<file path="config.mk">
export PLATFORM = asap7
export DESIGN_NAME = midi_uart_rx
export DESIGN_NICKNAME = d
export VERILOG_FILES = /design/src/rtl/midi_pkg.sv /design/src/rtl/uart_rx_byte.sv /design/src/rtl/midi_uart_rx.sv
export SDC_FILE = /design/constraint.sdc
export NUM_CORES = 1
export LEC_CHECK = 0
export ABC_AREA = 1
export BUFFER_PORTS_ARGS = -buffer_cell BUFx2_ASAP7_75t_R
export CAP_MARGIN = 20
export CORE_ASPECT_RATIO = 0.7
export CORE_MARGIN = 2
export CORE_UTILIZATION = 35
export CORNER = BC
export CTS_CLUSTER_DIAMETER = 15
export CTS_CLUSTER_SIZE = 24
export DETAILED_ROUTE_END_ITERATION = 8
export GPL_ROUTABILITY_DRIVEN = 0
export PLACE_DENSITY = 0.51
export SYNTH_ARGS = -nofsm -noshare
export SYNTH_HDL_FRONTEND = slang
export SYNTH_SLANG_ARGS = --single-unit
</file>
<file path="constraint.sdc">
# times in ps, capacitances in fF
create_clock -name clk -period 225 [get_ports clk]
set_clock_uncertainty 15 [all_clocks]
set_input_delay 45 -clock clk [delete_from_list [all_inputs] [get_ports clk]]
set_output_delay 45 -clock clk [all_outputs]
set_load 0.5 [all_outputs]
</file>
<file path="src/rtl/midi_pkg.sv">
// midi_pkg
//   Shared constants and helpers for the MIDI receive path.
//   MIDI_BAUD_CLKS : default clk cycles per UART bit (100 MHz / 31250 baud)
//   STATUS_MIN     : lowest channel status byte
//   SYSCOM_MIN     : lowest system common / SysEx byte
//   REALTIME_MIN   : lowest system realtime byte
//   midi_data_len  : number of data bytes that follow a channel status byte
package midi_pkg;

    localparam int MIDI_BAUD_CLKS = 3200;

    localparam logic [7:0] STATUS_MIN   = 8'h80;
    localparam logic [7:0] SYSCOM_MIN   = 8'hF0;
    localparam logic [7:0] REALTIME_MIN = 8'hF8;

    // Program change (0xCn) and channel pressure (0xDn) carry a single data
    // byte, every other channel message carries two. Anything that is not a
    // channel status byte has no data of its own as far as the parser cares.
    function automatic logic [1:0] midi_data_len(input logic [7:0] status);
        logic [1:0] len;
        len = 2'd0;
        if (status >= STATUS_MIN && status < SYSCOM_MIN) begin
            if (status[7:4] == 4'hC || status[7:4] == 4'hD) begin
                len = 2'd1;
            end else begin
                len = 2'd2;
            end
        end
        return len;
    endfunction

endpackage

</file>
<file path="src/rtl/uart_rx_byte.sv">
// uart_rx_byte
//   8N1 UART receiver: two-flop synchroniser on rx followed by a start /
//   data / stop state machine sampling in the middle of each bit.
//   clk         : system clock
//   rst_n       : asynchronous active-low reset
//   rx          : raw serial input, idle high, asynchronous to clk
//   byte_valid  : 1-cycle pulse, byte_data holds a correctly framed byte
//   byte_data   : last correctly framed byte, held until the next one
//   framing_err : 1-cycle pulse, stop bit sampled low and the byte dropped
module uart_rx_byte
    import midi_pkg::*;
#(
    parameter int CLKS_PER_BIT = MIDI_BAUD_CLKS
) (
    input  logic       clk,
    input  logic       rst_n,
    input  logic       rx,
    output logic       byte_valid,
    output logic [7:0] byte_data,
    output logic       framing_err
);

    localparam int CW = $clog2(CLKS_PER_BIT);
    localparam logic [CW-1:0] HALF_LAST = CW'(CLKS_PER_BIT / 2 - 1);
    localparam logic [CW-1:0] BIT_LAST  = CW'(CLKS_PER_BIT - 1);

    typedef enum logic [2:0] {
        IDLE,
        START,
        DATA,
        STOP,
        BREAK
    } rx_state_t;

    rx_state_t     state;
    logic          rx_meta;
    logic          rx_s;
    logic [CW-1:0] baud_cnt;
    logic [2:0]    bit_cnt;
    logic [7:0]    shift;

    // The synchroniser resets to the idle level so that reset release is not
    // mistaken for a start bit. Everything downstream only looks at rx_s.
    always_ff @(posedge clk or negedge rst_n) begin
        if (!rst_n) begin
            rx_meta <= 1'b1;
            rx_s    <= 1'b1;
        end else begin
            rx_meta <= rx;
            rx_s    <= rx_meta;
        end
    end

    // Frame state machine. The start bit is re-checked half a bit after the
    // falling edge so short glitches are rejected; from there on every sample
    // lands one full bit later, i.e. in the middle of each data and stop bit.
    // A low stop bit parks the machine in BREAK until the line returns high,
    // so a held-low line or break condition produces only one error pulse.
    always_ff @(posedge clk or negedge rst_n) begin
        if (!rst_n) begin
            state       <= IDLE;
            baud_cnt    <= '0;
            bit_cnt     <= '0;
            shift       <= '0;
            byte_valid  <= 1'b0;
            byte_data   <= '0;
            framing_err <= 1'b0;
        end else begin
            byte_valid  <= 1'b0;
            framing_err <= 1'b0;
            case (state)
                IDLE: begin
                    if (!rx_s) begin
                        state    <= START;
                        baud_cnt <= '0;
                        bit_cnt  <= '0;
                    end
                end
                START: begin
                    if (baud_cnt == HALF_LAST) begin
                        baud_cnt <= '0;
                        state    <= rx_s ? IDLE : DATA;
                    end else begin
                        baud_cnt <= baud_cnt + 1'b1;
                    end
                end
                DATA: begin
                    if (baud_cnt == BIT_LAST) begin
                        baud_cnt <= '0;
                        shift    <= {rx_s, shift[7:1]};
                        bit_cnt  <= bit_cnt + 1'b1;
                        if (bit_cnt == 3'd7) begin
                            state <= STOP;
                        end
                    end else begin
                        baud_cnt <= baud_cnt + 1'b1;
                    end
                end
                STOP: begin
                    if (baud_cnt == BIT_LAST) begin
                        baud_cnt <= '0;
                        if (rx_s) begin
                            byte_valid <= 1'b1;
                            byte_data  <= shift;
                            state      <= IDLE;
                        end else begin
                            framing_err <= 1'b1;
                            state       <= BREAK;
                        end
                    end else begin
                        baud_cnt <= baud_cnt + 1'b1;
                    end
                end
                BREAK: begin
                    if (rx_s) begin
                        state <= IDLE;
                    end
                end
                default: begin
                    state <= IDLE;
                end
            endcase
        end
    end

endmodule

</file>
<file path="src/rtl/midi_uart_rx.sv">
// midi_uart_rx
//   MIDI receiver: UART byte deserialiser plus a message parser with running
//   status and transparent handling of interleaved realtime bytes.
//   clk         : system clock (100 MHz)
//   rst_n       : asynchronous active-low reset
//   rx          : raw serial input, idle high
//   byte_valid  : 1-cycle pulse, byte_data holds a framed byte
//   byte_data   : last received byte
//   framing_err : 1-cycle pulse, byte dropped because of a low stop bit
//   msg_valid   : 1-cycle pulse, msg_* hold a complete message
//   msg_status  : status byte of the message (running status applied)
//   msg_data1   : first data byte, 0 if none
//   msg_data2   : second data byte, 0 if none
module midi_uart_rx
    import midi_pkg::*;
#(
    parameter int CLKS_PER_BIT = MIDI_BAUD_CLKS
) (
    input  logic       clk,
    input  logic       rst_n,
    input  logic       rx,
    output logic       byte_valid,
    output logic [7:0] byte_data,
    output logic       framing_err,
    output logic       msg_valid,
    output logic [7:0] msg_status,
    output logic [6:0] msg_data1,
    output logic [6:0] msg_data2
);

    logic [7:0] run_status;
    logic       data_cnt;
    logic [6:0] pend_data1;

    uart_rx_byte #(
        .CLKS_PER_BIT(CLKS_PER_BIT)
    ) u_uart (
        .clk        (clk),
        .rst_n      (rst_n),
        .rx         (rx),
        .byte_valid (byte_valid),
        .byte_data  (byte_data),
        .framing_err(framing_err)
    );

    // Message parser, advanced once per received byte. A run_status of zero
    // means "no running status" since every real status byte has bit 7 set.
    // Realtime bytes are reported immediately and leave the running status
    // and any half-collected message alone, so they can sit between the data
    // bytes of another message. System common / SysEx clears running status,
    // which makes the following data bytes fall into the discard path.
    always_ff @(posedge clk or negedge rst_n) begin
        if (!rst_n) begin
            run_status <= '0;
            data_cnt   <= 1'b0;
            pend_data1 <= '0;
            msg_valid  <= 1'b0;
            msg_status <= '0;
            msg_data1  <= '0;
            msg_data2  <= '0;
        end else begin
            msg_valid <= 1'b0;
            if (byte_valid) begin
                if (byte_data >= REALTIME_MIN) begin
                    msg_valid  <= 1'b1;
                    msg_status <= byte_data;
                    msg_data1  <= '0;
                    msg_data2  <= '0;
                end else if (byte_data >= SYSCOM_MIN) begin
                    run_status <= '0;
                    data_cnt   <= 1'b0;
                end else if (byte_data >= STATUS_MIN) begin
                    run_status <= byte_data;
                    data_cnt   <= 1'b0;
                end else if (run_status != 8'h00) begin
                    if (!data_cnt) begin
                        if (midi_data_len(run_status) == 2'd1) begin
                            msg_valid  <= 1'b1;
                            msg_status <= run_status;
                            msg_data1  <= byte_data[6:0];
                            msg_data2  <= '0;
                        end else begin
                            pend_data1 <= byte_data[6:0];
                            data_cnt   <= 1'b1;
                        end
                    end else begin
                        msg_valid  <= 1'b1;
                        msg_status <= run_status;
                        msg_data1  <= pend_data1;
                        msg_data2  <= byte_data[6:0];
                        data_cnt   <= 1'b0;
                    end
                end
            end
        end
    end

endmodule

</file>
==> metrics.txt, run 1 <==
M3 Usage GRT between 8 and 9%; Post-DRT Antenna Nets 0; root buf cell BUFx4; core area 178 µm²; flop2flop setup slack slightly above 10 ps; placed cells 646; cell accounting for the most synthesized area DFFASRHQNx1; clock latency on the worst-skew pair roughly 48 ps; Synth Flop Type DFFASRHQNx1; pwr/cell area 9110 mW/mm²; Buffers & Inverters on Critical Path 1; GRT Total Usage under 10%; Post-Layout Cell Count 670; grt M4 use 1.94%; commonest non-fill, non-tap cell in the layout INVx1; Max Slew Vio Count 0; worst reg2reg path startpoint u_uart.state[1]$_DFFE_PN0P_; leakage around 0.038 µW; Startpoint Class flop; final hold vios 0; final core utilization 42.4%; drt pass-1 iters 3; fillers 952; ranking of synthesized cells by area DFFASRHQNx1 46%, OAI21x1 9.1%, NOR2x1 5.8%, INVx1 5.5%, NOR3x1 5.3%; final wirelength ~1.2 mm; xor-xnor portion of the synthesized cell area 1.51%; max_slew headroom 66.1%; Slew @ Worst Pin ~110 ps; launch point of the worst path u_uart.state[1]$_DFFE_PN0P_; final worst path period share 95.4%; DRC viols 0; first-pass GRT wire length 1.95 mm; maximum VDD drop 4430 µV; critical path required time 253 ps; total negative slack 0 ps; largest family of logic cells by synthesized area simple AND/OR/NAND/NOR gates; Simple-Gate Fraction of Synth Area 25.5%; wire per inst 1.83 µm; Syn Inst Count between 400 and 500; grt ovf 0; share of cells above drive strength 1 ~24%; Setup crit end kind flop; post-synthesis adder-cell area fraction 0%; fmax approximately 4700 MHz; count of warnings emitted by yosys 1; CTS tree built; FP Rows 41; largest net degree at the start of global routing 55; post-route minimum period 215 ps; Yosys top cell area share 45.7%; Starting Density between 30% and 40%; worst hold path class primary input to async pin; diode count 0; detailed placement HPWL roughly 910 µm; # setup viols final 0; port bufs 35; Clock Sink Count 77; Post-Syn Area 63.8 µm²; critical path fanouts, max 6; most frequent cell on the critical path NAND2x1; P&R area growth vs syn 18.1%; Die Height 15.3 µm; clock slew at reported path FFs about 19 ps; status complete, no violations; Max Cap Viol 0; Bufs on Longest Clock Path 2; Post-synth ARST share between 90% and 100%; worst path arrival time 243 ps; grt M2 use 12.9%; crit path cell chain INVx1 > AND3x1 > OAI21x1 > NAND2x1 > NOR2x1 > NAND2x1 > NAND2x1; H-Tree Depth 3; I/O pin count 36; CP peak stage delay roughly 54 ps; TritonCTS buffer count 9; routed vias between 4,000 and 5,000; die area 308 µm²; nets 586; compound-cell area share of the yosys netlist 18.5%; Netlist cell types 31; Reg2Reg Depth 7; CP max-delay cell DFFASRHQNx1; first-iteration detailed-routing DRC count around 110; CP Class flop to flop; synthesized area per cell 0.143 µm²; Yosys reg bits between 70 and 80; register area share after synthesis a little under half; grt peak-use layer M2; DIE WIDTH 20.1 µm; RSZ-0062 raised after global routing no; Vias per Instance 6.16; RR Endpoint u_uart.bit_cnt[1]$_DFFE_PN0P_; vias in the first global route 3,755; Crit path max-delay family simple AND/OR/NAND/NOR gates; worst hold slack 2.43 ps; commonest cells after routing, fill and taps aside 80 x INVx1, 77 x DFFASRHQNx1, 77 x TIEHIx1, 50 x OAI21x1, 42 x NOR2x1
[timing repair]
item                                   CTS  global route
resized for setup                        0             1
endpoints found under the hold margin   10             1
setup endpoints to repair                0            14
setup buffers                            0             2
hold buffers                             4             1
[power breakdown]
| part | leakage (µW) | switching (µW) | internal, µW | total [µW] |
|---|---|---|---|---|
| clock | 0.00148 | 194 | 176 | 371 |
| sequential | 0.00777 | 1.06 | 286 | 287 |
| combinational | 0.0286 | 24.3 | 4.37 | 28.7 |
| total | 0.0378 | 220 | 467 | 686 |
[synth_stat cells, types with 5 or more instances]
cell type    number
NAND2x1          30
NOR3x1           21
INVx1            80
AOI21x1          10
AO21x1           29
AND2x2           19
NOR2x2            9
NOR2x1           42
AO22x1            7
OAI21x1          50
BUFx2             6
XOR2x2            5
NAND2x2           5
OA21x2            9
DFFASRHQNx1      77
BUFx3             8
NAND3x1           8
AND3x1            8
[worst max-delay path by stage]
stage / end / slack, ps / cells after the start
2_1_floorplan: u_uart.state[1]$_DFFE_PN0P_ / 9 / 8
5_1_grt: u_uart.shift[4]$_DFFE_PN0P_ / 0.9 / 7
4_1_cts: byte_valid / 3 / 2
3_3_place_gp: u_uart.baud_cnt[3]$_DFFE_PN0P_ / 10 / 8
3_5_place_dp: u_uart.baud_cnt[3]$_DFFE_PN0P_ / 7 / 8
6_report: u_uart.bit_cnt[1]$_DFFE_PN0P_ / 10 / 7
[registers in the layout, indices dropped and copies added (netlist names)]
register,count
u_uart.framing_err,1
msg_data1,7
u_uart.byte_valid,1
pend_data1,7
u_uart.byte_data,8
msg_valid,1
u_uart.baud_cnt,12
data_cnt,1
msg_status,8
u_uart.state,3
u_uart.rx_meta,1
msg_data2,7
run_status,8
u_uart.shift,8
u_uart.bit_cnt,3
u_uart.rx_s,1
[worst min-delay path, delay by kind of cell]
family / cells / cell delay [ps]
buffers and inverters: 3 / 44
[cell families (layout without fill, tap and decap cells)]
kind of cell,Yosys count,in the layout
other,1,77
buffers and inverters,103,169
AO/OA/AOI/OAI,109,109
flip-flops,77,77
AND/OR/NAND/NOR,149,150
XOR/XNOR,6,6
[through the flow]
step                      total power, µW  cell area (µm²)  worst slack [ps]
after CTS                             693             74.9              2.51
final                                 686             75.3              10.3
after global placement                323             72.8              10.1
after detailed placement              323             72.8              6.80
after global routing                  712             75.3             0.852
after floorplan                       310             67.1              9.44
[final cells by class]
type	instances	area, µm²	area share, %
flip-flops and latches	77	29.2	38.7
repair buffers	69	5.63	7.47
multi-input cells	265	29.2	38.7
clock buffers	12	1.50	1.99
tie cells	77	3.37	4.47
inverters	84	3.75	4.97
clock inverters	4	0.350	0.464
well taps	82	2.39	3.17
[layer usage]
| layer | routed length, µm | part of all wire, % |
|---|---|---|
| M2 | 574 | 47 |
| M3 | 530 | 43 |
| M4 | 99 | 8.1 |
| M5 | 21 | 1.7 |
| M6 | 0 | 0 |
| M7 | 0 | 0 |
Note: power is estimated with default switching activity, not from simulation.
==> run 2, diff against run 1 <==
--- a/config.mk
+++ b/config.mk
@@ -16,6 +16,7 @@
 export CTS_CLUSTER_SIZE = 24
 export DETAILED_ROUTE_END_ITERATION = 8
 export GPL_ROUTABILITY_DRIVEN = 0
+export GPL_TIMING_DRIVEN = 0
 export PLACE_DENSITY = 0.51
 export SYNTH_ARGS = -nofsm -noshare
 export SYNTH_HDL_FRONTEND = slang
==> run 2 against run 1 <==
  * Sequential share of layout area fell by 0.96 points
  * Critical path type unchanged
  * Utilization rose by 1.1 points
  * Worst setup slack got worse by 6.2 ps
  * Sequential power barely moved
==> metrics.txt, run 2 (synthesis gave the netlist of run 1 again) <==
grt ovf 0; design area about 77 µm²; H-Tree Depth 3; CP max-delay cell DFFASRHQNx1; combinational group share of total power 4.6%; Vias per Instance 6.08; Placed Area around 73 µm²; detailed placement HPWL 933 µm; Crit path max-delay family simple AND/OR/NAND/NOR gates; Post-DRT Antenna Nets 0; flop2flop setup slack 4 ps; status complete, no violations; max reg flops 12; DRC viols 0; Max Slew Vio Count 0; worst path arrival time 240 ps; first-iteration detailed-routing DRC count 54; I/O pin count 36; final worst path period share between 90 and 100%; clock slew at reported path FFs 18 ps; nets 600; die area roughly 310 µm²; first-pass GRT wire length 1.94 mm; CP Class flop to flop; worst hold path class primary input to async pin; Clk pwr share 55.0%; RSZ-0062 raised after global routing no; sequential fraction of design power 40.4%; Die Height 15.3 µm; CTS tree built; final core utilization 43.5%; share of cells above drive strength 1 between 20% and 30%; Starting Density a little over a third; post-route minimum period 221 ps; pwr/cell area 9180 mW/mm²; GRT Total Usage under 10%; Max Cap Viol 0; most frequent cell on the critical path NOR2x2; drt pass-1 iters 3; commonest cells after routing, fill and taps aside 78 x INVx1, 77 x DFFASRHQNx1, 77 x TIEHIx1, 50 x OAI21x1, 46 x BUFx2; diode count 0; P_int between 500 and 600 µW; vias in the first global route approximately 3,600; clock latency on the worst-skew pair roughly 48 ps; Setup crit end kind flop; Slew @ Worst Pin 96.4 ps; leakage 0.0408 µW; Bufs on Longest Clock Path 2; Sw Ratio between 20 and 30%; largest net degree at the start of global routing 31; root buf cell BUFx4; port bufs 35; placed cells 640; worst hold slack 3.16 ps; wire per inst 1.81 µm; critical path fanouts, max 10; total power draw between 700 and 800 µW; crit path cell chain BUFx3 > OR4x1 > NOR2x2 > AOI21x1 > BUFx6f > OA21x2 > NOR2x2; P&R area growth vs syn 21.1%; Startpoint Class flop; CP peak stage delay 40 ps; DIE WIDTH slightly above 20 µm; Clock Sink Count 77; commonest non-fill, non-tap cell in the layout INVx1; FP Rows just over 40; final wirelength roughly 1.2 mm; critical path required time between 200 and 250 ps; NetSw 206 µW; Buffers & Inverters on Critical Path 2; core area 178 µm²; routed vias 4,150; fmax 4530 MHz; # setup viols final 0; max_slew headroom 69.9%; final hold vios 0; Post-Layout Cell Count 683; maximum VDD drop about 3800 µV; TritonCTS buffer count 9; Biggest register u_uart.baud_cnt
-- run 2: metal layers --
layer	global-route usage (%)	vias up	routed length, µm
M1	-	1625	-
M2	13.0	2362	610
M3	8.26	137	521
M4	1.96	26	82
M5	1.07	0	24
M6	0	0	0
M7	0	-	0
-- run 2: final cells by class --
cell class | instances | area [µm²]
repair buffers | 65 | 5.63
well taps | 82 | 2.39
clock inverters | 2 | 0.146
clock buffers | 13 | 1.79
inverters | 84 | 3.78
plain buffers | 19 | 1.81
multi-input cells | 264 | 29.1
flip-flops and latches | 77 | 29.2
fillers | 918 | 100
tie cells | 77 | 3.37
-- run 2: path summary, 6_finish.rpt --
path                                                      start                              to  cells after the start
worst max-delay path            u_uart.byte_data[6]$_DFFE_PN0P_        msg_data2[4]$_DFFE_PN0P_                      7
worst min-delay path                                      rst_n  u_uart.baud_cnt[4]$_DFFE_PN0P_                      2
max in group asynchronous                                 rst_n        msg_data2[1]$_DFFE_PN0P_                      3
worst max register to register  u_uart.byte_data[6]$_DFFE_PN0P_        msg_data2[4]$_DFFE_PN0P_                      7
worst min register to register         u_uart.rx_meta$_DFF_PN1_           u_uart.rx_s$_DFF_PN1_                      1
min in group clk                                             rx        u_uart.rx_meta$_DFF_PN1_                      4
-- run 2: worst register-to-register path: cells and delay by family (launching register included) --
family	cells	stage delay (ps)
AO/OA/AOI/OAI	2	43
buffers and inverters	2	45
flip-flops	1	40
AND/OR/NAND/NOR	3	64
-- run 2: per-stage QoR --
stage	worst slack (ps)	TNS, ps
after floorplan	9.44	0
after global placement	-5.64	-73.9
after detailed placement	-7.79	-97.7
after CTS	-0.379	-0.379
after global routing	0.415	0
final	4.16	0
-- run 2: power groups by stage --
stage | clock [µW] | sequential, µW | combinational [µW]
4_1_cts | 399 | 287 | 32.3
5_1_grt | 416 | 286 | 35.4
3_5_place_dp | 0 | 295 | 30.8
6_report | 390 | 287 | 32.6
2_1_floorplan | 0 | 295 | 14.4
3_3_place_gp | 0 | 295 | 25.7
-- run 2: repair_timing --
item                                    4_1_cts  5_1_grt
resized for setup                             2        3
hold buffers                                  4        1
pin swaps                                     2        4
endpoints found under the hold margin        18        1
setup buffers                                 8       15
endpoints found under the setup margin       37       31
==> run 3, diff against run 2 <==
--- a/config.mk
+++ b/config.mk
@@ -12,6 +12,7 @@
 export CORE_MARGIN = 2
 export CORE_UTILIZATION = 35
 export CORNER = BC
+export CTS_BUF_LIST = BUFx4_ASAP7_75t_R BUFx8_ASAP7_75t_R BUFx16f_ASAP7_75t_R
 export CTS_CLUSTER_DIAMETER = 15
 export CTS_CLUSTER_SIZE = 24
 export DETAILED_ROUTE_END_ITERATION = 8
==> run 3 against run 2 <==
  * Global-route usage about the same
  * Flip-flop and latch count unchanged
  * Via count shrank 0.63%
  * Largest power group unchanged
  * Utilization shrank 0.53 points
  * Critical path depth stayed put
  * Non-clock buffer count decreased by 5
  * Sequential power about the same
  * Fmax is 0.45% higher
  * Highest routed layer unchanged
  * Cell area shrank 1.2%
  * Critical endpoint is now msg_data2[6]$_DFFE_PN0P_
  * Worst setup slack gained 0.98 ps
  * Largest cell class unchanged
==> metrics.txt, run 3 (synthesis gave the netlist of run 1 again) <==
final core utilization between 40% and 50%; RSZ-0062 raised after global routing yes; flop2flop setup slack 5 ps; DIE WIDTH 20.1 µm; Worst path depth 7; CP max-delay cell DFFASRHQNx1; worst reg2reg path startpoint u_uart.byte_data[6]$_DFFE_PN0P_; fmax 4550 MHz; final worst path period share 97.7%; fillers 917; maximum VDD drop 3730 µV; Reg2Reg Depth 7; M4 Routed Length 84 µm; Die Height between 15 and 20 µm; Buffers & Inverters on Critical Path 2; H-Tree Depth 3; final hold vios 0; max reg flops 12; GRT Total Usage 4.95%; final wirelength between 1 and 1.5 mm; Placed Area 72.7 µm²; P&R area growth vs syn 19.6%; nets between 500 and 600; largest net degree at the start of global routing 31; length of routed wiring on M2 roughly 600 µm; M3 Wirelength around 520 µm; launch point of the worst path u_uart.byte_data[6]$_DFFE_PN0P_; FP Rows 41; Post-DRT Antenna Nets 0; clock latency on the worst-skew pair 48 ps; CP Class flop to flop; wire per inst 1.82 µm; Bufs on Longest Clock Path 2; core area 178 µm²; critical path fanouts, max 10; Startpoint Class flop; port bufs 35; first-iteration detailed-routing DRC count 59; most frequent cell on the critical path NOR2x2; diode count 0; Max Slew Vio Count 0; post-route minimum period 220 ps; worst hold path class primary input to async pin; vias in the first global route 3,647; design area roughly 76 µm²; max_slew headroom 70.0%; RR Endpoint msg_data2[6]$_DFFE_PN0P_; worst hold slack 3.43 ps; Max Cap Viol 0; I/O pin count 36; share of cells above drive strength 1 26.5%; routed vias 4,124; Slew @ Worst Pin about 96 ps; root buf cell BUFx4; critical path capture point msg_data2[6]$_DFFE_PN0P_; TritonCTS buffer count 9; leakage 0.0397 µW; grt ovf 0; crit path cell chain BUFx3 > OR4x1 > NOR2x2 > AOI21x1 > BUFx6f > OA21x2 > NOR2x2; clock slew at reported path FFs 18 ps; Clock Sink Count 77; commonest cells after routing, fill and taps aside 77 x INVx1, 77 x DFFASRHQNx1, 77 x TIEHIx1, 50 x OAI21x1, 46 x BUFx2; pwr/cell area 8170 mW/mm²; CP peak stage delay 40 ps; die area around 300 µm²; critical path required time 244 ps; Crit path max-delay family simple AND/OR/NAND/NOR gates; detailed placement HPWL a little over 900 µm; Vias per Instance 6.08; status complete, no violations; CTS tree built; drt pass-1 iters 2; Setup crit end kind flop; DRC viols 0; worst path arrival time 239 ps; total power draw 624 µW; Biggest register u_uart.baud_cnt; first-pass GRT wire length 1.95 mm; # setup viols final 0; Starting Density 35.9%
-- run 3: worst min-delay path by stage --
stage                                     end
2_1_floorplan        u_uart.rx_meta$_DFF_PN1_
3_3_place_gp            u_uart.rx_s$_DFF_PN1_
3_5_place_dp            u_uart.rx_s$_DFF_PN1_
4_1_cts              u_uart.rx_meta$_DFF_PN1_
5_1_grt        u_uart.baud_cnt[4]$_DFFE_PN0P_
6_report       u_uart.baud_cnt[1]$_DFFE_PN0P_
-- run 3: where the power goes --
part | internal [µW] | switching (µW) | total, µW
Sequential | 286 | 0.190 | 287
Combinational | 7.46 | 25.1 | 32.6
Clock | 124 | 180 | 304
Total | 418 | 206 | 624
-- run 3: area by class of cell --
cell class              count  area [µm²]  share of cell area, %
flip-flops and latches     77        29.2                   38.3
multi-input cells         264        29.1                   38.2
repair buffers             60        5.19                   6.80
inverters                  84        3.79                   4.97
tie cells                  77        3.37                   4.41
well taps                  82        2.39                   3.13
plain buffers              19        1.81                   2.37
clock buffers              10        1.09                   1.43
clock inverters             5       0.321                  0.420
-- run 3: through the flow --
stage / setup WS (ps) / setup TNS [ps] / instances
finish: 5.14 / 0 / 678
global route: -2.98 / -15.6 / 678
CTS: -0.376 / -0.376 / 667
detailed placement: -7.79 / -97.7 / 640
global placement: -5.64 / -73.9 / 638
floorplan: 9.44 / 0 / 521
-- run 3: timing repair --
| action | in CTS | in global routing |
|---|---|---|
| hold endpoints to repair | 18 | 1 |
| hold buffers | 4 | 1 |
| gates cloned | 0 | 0 |
| pin swaps | 2 | 1 |
| endpoints found under the setup margin | 37 | 31 |
| setup buffers | 8 | 10 |
| resized for setup | 2 | 4 |
-- run 3: metal layers --
| metal | part of all wire [%] | GRT usage (%) |
|---|---|---|
| M2 | 49 | 12.9 |
| M3 | 42 | 8.28 |
| M4 | 6.8 | 1.96 |
| M5 | 1.9 | 1.15 |
| M6 | 0 | 0 |
| M7 | 0 | 0 |
